==> src/rtl/tx_dmac_pkg.sv <==
// Shared types and constants for the TX DMA read engine.
package tx_dmac_pkg;

    localparam int BEAT_BYTES = 16;
    localparam int DATA_W     = 128;

    typedef enum logic [2:0] {
        ST_IDLE  = 3'd0,
        ST_CHECK = 3'd1,
        ST_ADDR  = 3'd2,
        ST_DATA  = 3'd3
    } state_t;

    // Bytes moved by one burst; at most 256*16 = 4096, so it fits in 13 bits.
    function automatic logic [31:0] burst_bytes_of(input logic [8:0] len);
        return 32'(len) * 32'(BEAT_BYTES);
    endfunction

endpackage

==> src/rtl/tx_dmac_occupancy.sv <==
// Ring fill tracker: host packet ticks add bytes, accepted read bursts remove them.
module tx_dmac_occupancy
    import tx_dmac_pkg::*;
(
    input  logic        clk,
    input  logic        rst_n,
    input  logic [31:0] buffer_size,
    input  logic [16:0] packet_size,
    input  logic        tick,
    input  logic        ar_accept,
    input  logic [31:0] burst_bytes,
    output logic [31:0] occupation,
    output logic        tick_ack
);

    logic [32:0] occ_plus_pkt;
    logic        add;

    assign occ_plus_pkt = {1'b0, occupation} + 33'(packet_size);
    // A tick that would overfill the ring is held off until reads make room.
    assign add = tick && !tick_ack && (occ_plus_pkt <= {1'b0, buffer_size});

    always_ff @(posedge clk) begin
        if (!rst_n) begin
            occupation <= 32'd0;
            tick_ack   <= 1'b0;
        end else begin
            occupation <= occupation
                        + (add ? 32'(packet_size) : 32'd0)
                        - (ar_accept ? burst_bytes : 32'd0);
            if (add) begin
                tick_ack <= 1'b1;
            end else if (!tick) begin
                tick_ack <= 1'b0;
            end
        end
    end

endmodule

==> src/rtl/tx_dmac.sv <==
// Ring-buffer DMA reader: issues AXI read bursts from DDR and streams beats out.
module tx_dmac
    import tx_dmac_pkg::*;
#(
    parameter int ADDR_W = 48
) (
    input  logic              clk,
    input  logic              rst_n,
    input  logic              read_enable,
    output logic [2:0]        read_state,
    output logic              read_error,
    input  logic [ADDR_W-1:0] buffer_base_address,
    input  logic [31:0]       buffer_size,
    input  logic [16:0]       buffer_packet_size_bytes,
    input  logic              buffer_packet_tick,
    output logic              buffer_packet_tick_ack,
    output logic [31:0]       buffer_occupation,
    input  logic [8:0]        burst_length_set,
    output logic [31:0]       burst_counter,
    input  logic              tx_fifo_space_ready,
    output logic [DATA_W-1:0] m_axis_tx_tdata,
    output logic              m_axis_tx_tvalid,
    input  logic              m_axis_tx_tready,
    output logic [ADDR_W-1:0] m_axi_araddr,
    output logic [7:0]        m_axi_arlen,
    output logic              m_axi_arvalid,
    input  logic              m_axi_arready,
    input  logic [DATA_W-1:0] m_axi_rdata,
    input  logic [1:0]        m_axi_rresp,
    input  logic              m_axi_rlast,
    input  logic              m_axi_rvalid,
    output logic              m_axi_rready
);

    // Handshakes: a transfer happens on a rising edge where valid and ready are
    // both high; once asserted, arvalid and araddr hold until that edge.

    state_t            state;
    logic [8:0]        beat_idx;
    logic [31:0]       burst_bytes;
    logic [ADDR_W-1:0] next_addr;
    logic [ADDR_W-1:0] ring_end;
    logic              ar_accept;
    logic              r_accept;
    logic              resp_err;

    assign burst_bytes = burst_bytes_of(burst_length_set);
    assign m_axi_arlen = 8'(burst_length_set - 9'd1);
    assign next_addr   = m_axi_araddr + ADDR_W'(burst_bytes);
    assign ring_end    = buffer_base_address + ADDR_W'(buffer_size);
    assign ar_accept   = m_axi_arvalid && m_axi_arready;

    // R channel is passed straight through to the stream; nothing is buffered.
    assign m_axi_rready     = (state == ST_DATA) && m_axis_tx_tready;
    assign m_axis_tx_tvalid = (state == ST_DATA) && m_axi_rvalid;
    assign m_axis_tx_tdata  = m_axi_rdata;
    assign r_accept         = m_axis_tx_tvalid && m_axi_rready;
    assign resp_err         = (m_axi_rresp == 2'b10) || (m_axi_rresp == 2'b11);
    assign read_state       = state;

    tx_dmac_occupancy u_occupancy (
        .clk         (clk),
        .rst_n       (rst_n),
        .buffer_size (buffer_size),
        .packet_size (buffer_packet_size_bytes),
        .tick        (buffer_packet_tick),
        .ar_accept   (ar_accept),
        .burst_bytes (burst_bytes),
        .occupation  (buffer_occupation),
        .tick_ack    (buffer_packet_tick_ack)
    );

    always_ff @(posedge clk) begin
        if (!rst_n) begin
            state         <= ST_IDLE;
            m_axi_araddr  <= buffer_base_address;
            m_axi_arvalid <= 1'b0;
            burst_counter <= 32'd0;
            read_error    <= 1'b0;
            beat_idx      <= 9'd0;
        end else begin
            case (state)
                ST_IDLE: begin
                    m_axi_araddr  <= buffer_base_address;
                    burst_counter <= 32'd0;
                    read_error    <= 1'b0;
                    m_axi_arvalid <= 1'b0;
                    if (read_enable) begin
                        state <= ST_CHECK;
                    end
                end
                ST_CHECK: begin
                    if (!read_enable) begin
                        state <= ST_IDLE;
                    end else if (buffer_occupation >= burst_bytes && tx_fifo_space_ready
                                 && !read_error) begin
                        m_axi_arvalid <= 1'b1;
                        state         <= ST_ADDR;
                    end
                end
                ST_ADDR: begin
                    if (ar_accept) begin
                        m_axi_arvalid <= 1'b0;
                        m_axi_araddr  <= (next_addr >= ring_end) ? buffer_base_address
                                                                 : next_addr;
                        beat_idx      <= 9'd0;
                        state         <= ST_DATA;
                    end
                end
                ST_DATA: begin
                    if (r_accept) begin
                        beat_idx <= beat_idx + 9'd1;
                        // Errors are recorded but the burst keeps draining to rlast.
                        if (resp_err || (m_axi_rlast && beat_idx != {1'b0, m_axi_arlen})) begin
                            read_error <= 1'b1;
                        end
                        if (m_axi_rlast) begin
                            burst_counter <= burst_counter + 32'd1;
                            state         <= ST_CHECK;
                        end
                    end
                end
                default: begin
                    m_axi_arvalid <= 1'b0;
                    state         <= ST_IDLE;
                end
            endcase
        end
    end

endmodule
==> config.mk <==
export PLATFORM = asap7
export DESIGN_NAME = tx_dmac
export DESIGN_NICKNAME = d
export VERILOG_FILES = /design/src/rtl/tx_dmac_pkg.sv /design/src/rtl/tx_dmac_occupancy.sv /design/src/rtl/tx_dmac.sv
export SDC_FILE = /design/constraint.sdc
export NUM_CORES = 1
export LEC_CHECK = 0
export BUFFER_PORTS_ARGS = -buffer_cell BUFx2_ASAP7_75t_R
export CORE_MARGIN = 3
export CORE_UTILIZATION = 25
export CORNER = WC
export DETAILED_ROUTE_END_ITERATION = 7
export GPL_TIMING_DRIVEN = 0
export PLACE_DENSITY = 0.46
export SYNTH_ARGS = -nofsm -noshare
export SYNTH_HDL_FRONTEND = slang
export SYNTH_SLANG_ARGS = --single-unit
==> constraint.sdc <==
# times in ps, capacitances in fF
create_clock -name clk -period 1962 [get_ports clk]
set_clock_uncertainty 10 [all_clocks]
set_input_delay 98.1 -clock clk [delete_from_list [all_inputs] [get_ports clk]]
set_output_delay 98.1 -clock clk [all_outputs]
set_load 2 [all_outputs]
==> results of run 1 <==
[layout by cell type (no fill, tap or decap), drive strengths merged, types with 41 or more instances in the layout]
master	instances
BUF	602
INV	206
AND2	157
XNOR2	157
AO21	140
AND3	139
DFFHQN	126
NAND2	117
OR3	88
XOR2	78
OR2	74
NOR2	70
MAJ	70
OA21	68
OA211	55
AO221	41
[stage by stage]
stage	hold slack [ps]	cell area (sq um)	setup WS, ps	total power, mW
floorplan	88.8	244	384	0.487
global placement	92.0	277	211	0.561
detailed placement	92.2	277	207	0.564
CTS	11.4	286	215	0.657
global route	13.6	286	147	0.680
finish	20.3	286	214	0.654
[cell usage after synthesis, drive strengths merged (11+ instances only)]
master	n
AND2	157
AND3	139
AND4	36
AND5	11
AO21	140
AO22	20
AO221	41
AO32	25
AOI21	25
AOI211	14
AOI22	12
BUF	232
DFFHQN	126
FA	16
INV	200
MAJ	70
NAND2	117
NAND3	12
NOR2	70
NOR3	15
OA21	68
OA211	55
OAI21	33
OR2	74
OR3	88
OR4	39
OR5	18
XNOR2	157
XOR2	78
[final timing paths]
kind	slack, ps	start	to
worst max-delay path	214	u_occupancy.occupation[0]	u_occupancy.occupation[24]
worst min-delay path	20	buffer_base_address[2]	m_axi_araddr[2]
worst max register to register	214	u_occupancy.occupation[0]	u_occupancy.occupation[24]
worst min register to register	93	burst_counter[2]	burst_counter[2]
[critical path: cells and delay by family, from the launching register on]
family                   cells  cell delay, ps
buffers and inverters        5             227
AO/OA/AOI/OAI                9             513
XOR/XNOR                     2             135
AND/OR/NAND/NOR             10             502
adder cells (fa/ha/maj)      2             226
flip-flops                   1              93
[kinds of logic after synthesis]
group,Yosys count
simple gates,776
flops,126
other cells,1
compound gates,487
xor+xnor,235
buf+inv,432
fa+ha+maj,86
[registers in the layout, summed over array words and instances, names as in the netlist]
register / flops
beat_idx: 9
burst_counter: 32
m_axi_araddr: 48
m_axi_arvalid: 1
read_error: 1
read_state: 2
u_occupancy.occupation: 32
u_occupancy.tick_ack: 1
[layer usage]
metal	wire, um	vias up	GRT usage, %
M3	3850	1314	13.6
M2	3380	11659	15.4
M5	879	8	4.40
M1	-	8071	-
M6	0	0	0
M7	0	-	0
M4	1220	381	4.73
[power by group through the flow]
stage          combinational (mW)  sequential [mW]  clock, mW
2_1_floorplan               0.393           0.0942          0
3_3_place_gp                0.466           0.0957          0
3_5_place_dp                0.468           0.0958          0
4_1_cts                     0.469           0.0940     0.0943
5_1_grt                     0.488           0.0949     0.0970
6_report                    0.466           0.0939     0.0933
[layout make-up]
cell class	instances	area share [%]
Sequential cell	126	12.8
Clock buffer	20	2.19
Tie cell	1	0.0153
Buffer	232	5.98
Multi-Input combinational cell	1584	63.2
Clock inverter	12	0.902
Tap cell	286	2.91
Timing Repair Buffer	350	8.91
Inverter	200	3.08
==> summary.txt, run 1 <==
Syn Area/Cell = 0.114 sq um
Compound-Gate Fraction of Synth Area = 24.1%
Post-CTS setup buffer count = 0
Deepest clock path buffer count = 2
Die H = 37.2 um
Post-route insts no fill = 2,811
Mapped Nets = 2,404
MaxCap Viol Count = 0
Seq pwr share = 14.4%
Adder-cell share of the synthesized area = 5.11%
Most used DFF post-synth = DFFHQNx1
Main combinational cell family by area after synthesis = simple AND/OR/NAND/NOR gates
Antenna Cells = 0
Area leader, netlist = DFFHQNx1
Register area share after synthesis = 15.1%
XOR/XNOR share of the synthesized area = 15.5%
Die Area = 0.00138 sq mm
Critical Path Most Common Cell = AND2x2
Hpwl dp = 8090 um
Fraction of layout cells with a size suffix above 1 = 52.2%
Synthesis-to-layout area growth = 17.5%
Yosys cell types = 51
# IOs = 501
P per Cell Area = 2280 mW/mm^2
Die width = 37.2 um
Leakage power = 3240 nW
Peak supply drop = 780 uV
WP data arrival = 1837 ps
Initial Utilization = 25.4%
WS Path Type = reg2reg
Cell Area, Synth = 244 sq um
Top cell type's share of synthesized area = 15.1%
FFs w/ async S/R, synth = 0%
Crit-path max FO = 10
HP Class = in2reg
Root Buffer Master = BUFx8
Routed WL = 9330 um
Htree depth = 4
Yosys warns = 1
Slew headroom = 25.3%
Simple-gate share of the synthesized area = 29.6%
Post-layout nets = 2,773
Endpoint class of the critical path = flop
Row count = 114
Pin count of the biggest net entering global routing = 17
Critical path launch point type = flop
Placed Cells = 2,779
Iteration-0 DRC Markers = 374
Hold path depth = 3
Post-CTS Hold Buffers = 0
RSZ-0062 raised after global routing = false
Synth top area cells = DFFHQNx1 (15%), XNOR2x2 (10%), BUFx2 (6.6%)
Cell count after synthesis = 2,143
Via Count = 21,433
Core ar. = 959 sq um
P_sw = 273 uW
First-pass GRT wire length = 12,800 um
Routed Antenna Nets = 0
Reg2Reg Depth = 28
Critical Path RT = 2051 ps
Aggregate global routing overflow = 0
Placer Congestion = 0.578
Final Slew Violations = 0
CTS tree = built
Remaining DRCs = 0
Setup TNS Final = 0 ps
Clk Latency, worst-skew pair = 122 ps
Comb power frac = 71.4%
Area occupied by registers = 36.7 sq um
Cell internal pwr = 377 uW
Switching Fraction = 41.8%
TritonCTS Buffers = 17
Clock sinks = 126
Overall routing resource usage = 7.70%
DRT Pass-1 Iters = 4
Final setup vio count = 0
Actual slew at the worst max-slew pin = 239 ps
Share of total power in the clock network = 14.3%
Post_cts resized = 0
Total of fill cells in the finished design = 4,629
Vias in the first global route = 19,399
Routed wire per std cell = 3.32 um
CTS clk-pin slew, worst paths = 22 ps
Final core occ = 29.8%
Slowest stage cell, crit path = FAx1
F_max = 572 MHz
CP max stage delay = 168 ps
Via density = 7.62
Port Buf Inserts = 350
Outcome = finished clean
Min Tclk post-route = 1748 ps
Final Hold Viols = 0
Final period util = 89.1%
Area of the multi-input gates = 181 sq um
#FFs+latches synth = 126
Note: power is estimated with default switching activity, not from simulation.
==> run 2: changes to the inputs <==
Settings changed: CORE_UTILIZATION 25 to 35, PLACE_DENSITY 0.46 to 0.59, RECOVER_POWER set to 50.
==> run 2 against run 1 <==
Against the previous run: critical endpoint unchanged; utilization grew 12 points; largest cell class unchanged; register-to-register slack gained 8 ps; cell count shrank 1.6%; sequential power is essentially flat; largest power group unchanged; die area shrank 24%; sequential cell count is the same; global-route usage grew 1.5 points; hold slack gained 2.9 ps.
==> summary.txt, run 2 (synthesis results as in run 1) <==
Synthesis-to-layout area growth = 17.3%
Cell internal pwr = 379 uW
Overall routing resource usage = 9.25%
Min Tclk post-route = 1740 ps
Port Buf Inserts = 350
Critical path launch point type = flop
Die Area = 0.00105 sq mm
Htree depth = 4
Final setup vio count = 0
Iteration-0 DRC Markers = 457
TritonCTS Buffers = 17
Post_cts resized = 0
Comb power frac = 70.9%
Final Hold Viols = 0
Fraction of layout cells with a size suffix above 1 = 52.2%
Leakage power = 3240 nW
Area of the multi-input gates = 181 sq um
Seq pwr share = 14.4%
Final period util = 88.7%
Outcome = finished clean
Slowest stage cell, crit path = FAx1
Critical Path RT = 2049 ps
Core ar. = 683 sq um
CP max stage delay = 175 ps
Clock sinks = 126
CTS tree = built
Root Buffer Master = BUFx8
Routed Antenna Nets = 0
Routed wire per std cell = 3.07 um
Most common cell after layout, fill and taps aside = BUFx2
WS Path Type = reg2reg
P_sw = 272 uW
Post-CTS setup buffer count = 0
Die width = 32.4 um
Placed Cells = 2,734
Largest Register = m_axi_araddr
Most frequent cells in the layout = BUFx2 (573), INVx1 (197), AND2x2 (154), XNOR2x2 (153), AND3x1 (139)
Antenna Cells = 0
M3 WL = 3550 um
Initial Utilization = 35.7%
First-pass GRT wire length = 11,800 um
Worst path top cell family by delay = compound AO/OA/AOI/OAI gates
Post-route insts no fill = 2,766
Area occupied by registers = 36.7 sq um
Max reg flops = 48
Pin count of the biggest net entering global routing = 17
Worst Path Buf+Inv = 5
Crit-path max FO = 10
Setup TNS Final = 0 ps
F_max = 575 MHz
Routed WL = 8480 um
HP Class = in2reg
Worst R2R Setup Slack = 222 ps
Hpwl dp = 7350 um
Slew headroom = 27.3%
Share of total power in the clock network = 14.8%
Post-layout nets = 2,773
# IOs = 501
RSZ-0062 raised after global routing = false
Deepest clock path buffer count = 2
Remaining DRCs = 0
Via density = 7.72
Switching Fraction = 41.6%
DRT Pass-1 Iters = 4
Post-CTS Hold Buffers = 0
Critical Path Most Common Cell = AND2x2
WP data arrival = 1827 ps
Die H = 32.4 um
Peak supply drop = 807 uV
Endpoint class of the critical path = flop
Total of fill cells in the finished design = 3,559
Largest registers = m_axi_araddr: 48 flops, burst_counter: 32 flops, u_occupancy.occupation: 32 flops
P per Cell Area = 2290 mW/mm^2
Actual slew at the worst max-slew pin = 233 ps
Vias in the first global route = 19,167
M4 WL = 1130 um
Final Slew Violations = 0
Row count = 96
Via Count = 21,348
MaxCap Viol Count = 0
CTS clk-pin slew, worst paths = 20 ps
Aggregate global routing overflow = 0
M2 wire length = 2940 um
Placer Congestion = 0.596
Clk Latency, worst-skew pair = 121 ps
[run 2: area by class of cell]
cell class	instances	area share (%)
multi-input combinational	1584	63.3
sequential	126	12.9
clock buffer	20	2.24
inverter	200	3.08
buffer	232	5.99
timing repair buffer	350	8.93
tap	241	2.46
tie	1	0.0153
clock inverter	12	1.10
[run 2: path summary, 6_finish.rpt]
check | end | startpoint | depth (start not counted)
worst min register to register | burst_counter[3] | burst_counter[3] | 2
worst min-delay path | m_axi_araddr[1] | buffer_base_address[1] | 3
worst max-delay path | u_occupancy.occupation[24] | u_occupancy.occupation[0] | 28
worst max register to register | u_occupancy.occupation[24] | u_occupancy.occupation[0] | 28
[run 2: tightest hold or removal path: cells and delay by family]
kind	cells	cell delay, ps
compound gates	1	26
simple gates	1	22
buf+inv	1	25
[run 2: stage by stage]
stage	worst slack (ps)	cell area, sq um	hold slack (ps)	util, %	total power [mW]
after detailed placement	222	276	92.9	40.4	0.558
after floorplan	384	244	88.8	-	0.487
final	222	286	23.1	41.8	0.654
after CTS	232	286	8.75	41.8	0.655
after global routing	167	286	15.9	41.8	0.679
after global placement	230	276	92.1	40.4	0.555
[run 2: power by group through the flow]
stage	combinational [mW]	sequential [mW]	clock, mW
6_report	0.463	0.0939	0.0967
5_1_grt	0.484	0.0948	0.0999
4_1_cts	0.463	0.0939	0.0980
3_5_place_dp	0.462	0.0957	0
3_3_place_gp	0.459	0.0956	0
2_1_floorplan	0.393	0.0942	0
[run 2: routing by layer]
| layer | global-route usage (%) | share of wire [%] | up-vias |
|---|---|---|---|
| M7 | 0 | 0 | - |
| M6 | 0 | 0.012 | 2 |
| M5 | 5.57 | 10 | 12 |
| M4 | 5.08 | 13 | 366 |
| M3 | 16.5 | 42 | 1355 |
| M2 | 18.6 | 35 | 11545 |
| M1 | - | - | 8068 |
==> run 3: changes to the inputs <==
Settings changed: BUFFER_PORTS_ARGS -buffer_cell BUFx2_ASAP7_75t_R to unset, DONT_BUFFER_PORTS set to 1, PLACE_DENSITY 0.59 to 0.52.
==> run 3 against run 2 <==
Against the previous run: combinational power is 4.3% lower; critical path type unchanged; non-clock buffer count down 328; hold slack worse by 15 ps; clock power is 0.8% higher; count of clock-buffer cells in the layout grew 1; largest power group unchanged; sequential share of layout area up 1.2 points; global-route usage increased by 0.10 points; cell count is 12% lower; cell area is 8.5% lower; power is 3.1% lower; critical endpoint unchanged.
==> summary.txt, run 3 (synthesis results as in run 1) <==
Aggregate global routing overflow = 0
Total of fill cells in the finished design = 3,515
Comb power frac = 69.8%
Placed Cells = 2,384
WS Path Type = reg2reg
Die H = 32.4 um
First-pass GRT wire length = 11,700 um
P_sw = 263 uW
HP Class = in2reg
Hpwl dp = 7320 um
Peak supply drop = 1160 uV
DRT Pass-1 Iters = 4
Critical Path Most Common Cell = AND2x2
Remaining DRCs = 0
Die width = 32.4 um
Hold path depth = 2
Iteration-0 DRC Markers = 580
Overall routing resource usage = 9.35%
Via density = 8.17
Slowest stage cell, crit path = FAx1
TritonCTS Buffers = 17
Share of total power in the clock network = 15.4%
Routed wire per std cell = 3.51 um
Setup TNS Final = 0 ps
CTS clk-pin slew, worst paths = 20 ps
Routed WL = 8550 um
WP data arrival = 1848 ps
# IOs = 501
Largest registers = m_axi_araddr: 48 flops, burst_counter: 32 flops, u_occupancy.occupation: 32 flops
Min Tclk post-route = 1752 ps
Outcome = finished clean
CP max stage delay = 175 ps
Root Buffer Master = BUFx8
Switching Fraction = 41.5%
Initial Utilization = 35.7%
Post_cts resized = 0
Final Hold Viols = 0
Critical Path RT = 2058 ps
Slew headroom = 25.7%
Most frequent cells in the layout = BUFx2 (246), INVx1 (197), AND2x2 (154), XNOR2x2 (153), AND3x1 (139)
Most common cell after layout, fill and taps aside = BUFx2
Cell internal pwr = 368 uW
Final period util = 89.3%
Via Count = 19,924
Post-layout nets = 2,445
Actual slew at the worst max-slew pin = 238 ps
Antenna Cells = 0
MaxCap Viol Count = 0
RSZ-0062 raised after global routing = false
Post-route insts no fill = 2,438
Placer Congestion = 0.577
Deepest clock path buffer count = 2
Routed Antenna Nets = 0
Pin count of the biggest net entering global routing = 17
Clock sinks = 126
Synthesis-to-layout area growth = 7.30%
Critical path launch point type = flop
Fraction of layout cells with a size suffix above 1 = 45.0%
Reg2Reg Depth = 28
Clk Latency, worst-skew pair = 134 ps
Htree depth = 4
Port Buf Inserts = 0
Seq pwr share = 14.8%
P per Cell Area = 2430 mW/mm^2
CTS tree = built
Max reg flops = 48
Crit-path max FO = 10
Leakage power = 2870 nW
Row count = 96
Vias in the first global route = 18,042
Endpoint class of the critical path = flop
Final setup vio count = 0
Core ar. = 683 sq um
F_max = 571 MHz
Largest Register = m_axi_araddr
Final Slew Violations = 0
Die Area = 0.00105 sq mm
-- run 3: cell types whose count changed in the layout (fill, tap and decap cells not counted), sizes merged --
cell     before  now
INV         204  205
CKINVDC       8    6
BUF         602  275
-- run 3: final cells by class --
class                           instances  area (sq um)  area share [%]
Timing Repair Buffer                   22          1.60           0.614
Tie cell                                1        0.0437          0.0167
Clock buffer                           21          6.69            2.56
Inverter                              200          8.81            3.37
Tap cell                              241          7.03            2.69
Sequential cell                       126          36.7            14.1
Multi-Input combinational cell       1584           181            69.2
Clock inverter                         11          2.46           0.943
Buffer                                232          17.1            6.55
-- run 3: through the flow --
step	util, %	hold slack, ps	worst slack [ps]	cell area [sq um]	total power, mW
finish	38.3	8.14	210	261	0.634
global route	38.3	0.126	153	261	0.659
CTS	38.2	0.0354	207	261	0.636
detailed placement	36.7	93.7	208	251	0.539
global placement	36.7	93.0	210	251	0.536
floorplan	-	88.8	384	244	0.487
-- run 3: power by group through the flow --
stage,sequential (mW),clock (mW),combinational (mW)
floorplan,0.0942,0,0.393
global placement,0.0956,0,0.440
detailed placement,0.0958,0,0.443
CTS,0.0940,0.0977,0.444
global route,0.0948,0.101,0.463
finish,0.0939,0.0975,0.443
-- run 3: worst max-delay path, delay by kind of cell, from the launching register on --
kind	cells	cell delay, ps
AO/OA/AOI/OAI	9	509
AND/OR/NAND/NOR	10	493
buffers and inverters	5	242
adder cells (fa/ha/maj)	2	234
XOR/XNOR	2	135
flip-flops	1	92
-- run 3: worst paths after layout --
| check | start | end | slack [ps] |
|---|---|---|---|
| max reg2reg | u_occupancy.occupation[0] | u_occupancy.occupation[24] | 210 |
| max | u_occupancy.occupation[0] | u_occupancy.occupation[24] | 210 |
| min reg2reg | burst_counter[24] | burst_counter[25] | 84 |
| min | buffer_base_address[25] | m_axi_araddr[25] | 8 |
-- run 3: repair_timing --
action                                  in CTS  in global routing
hold endpoints to repair                    21                  1
setup buffers                                0                  0
endpoints found under the setup margin       0                  0
hold buffers                                21                  1
-- run 3: layer usage --
layer | routed length [um] | track usage [%]
M2 | 2900 | 18.2
M3 | 3460 | 16.1
M4 | 1330 | 6.45
M5 | 860 | 5.73
M6 | 0 | 0
M7 | 4 | 0
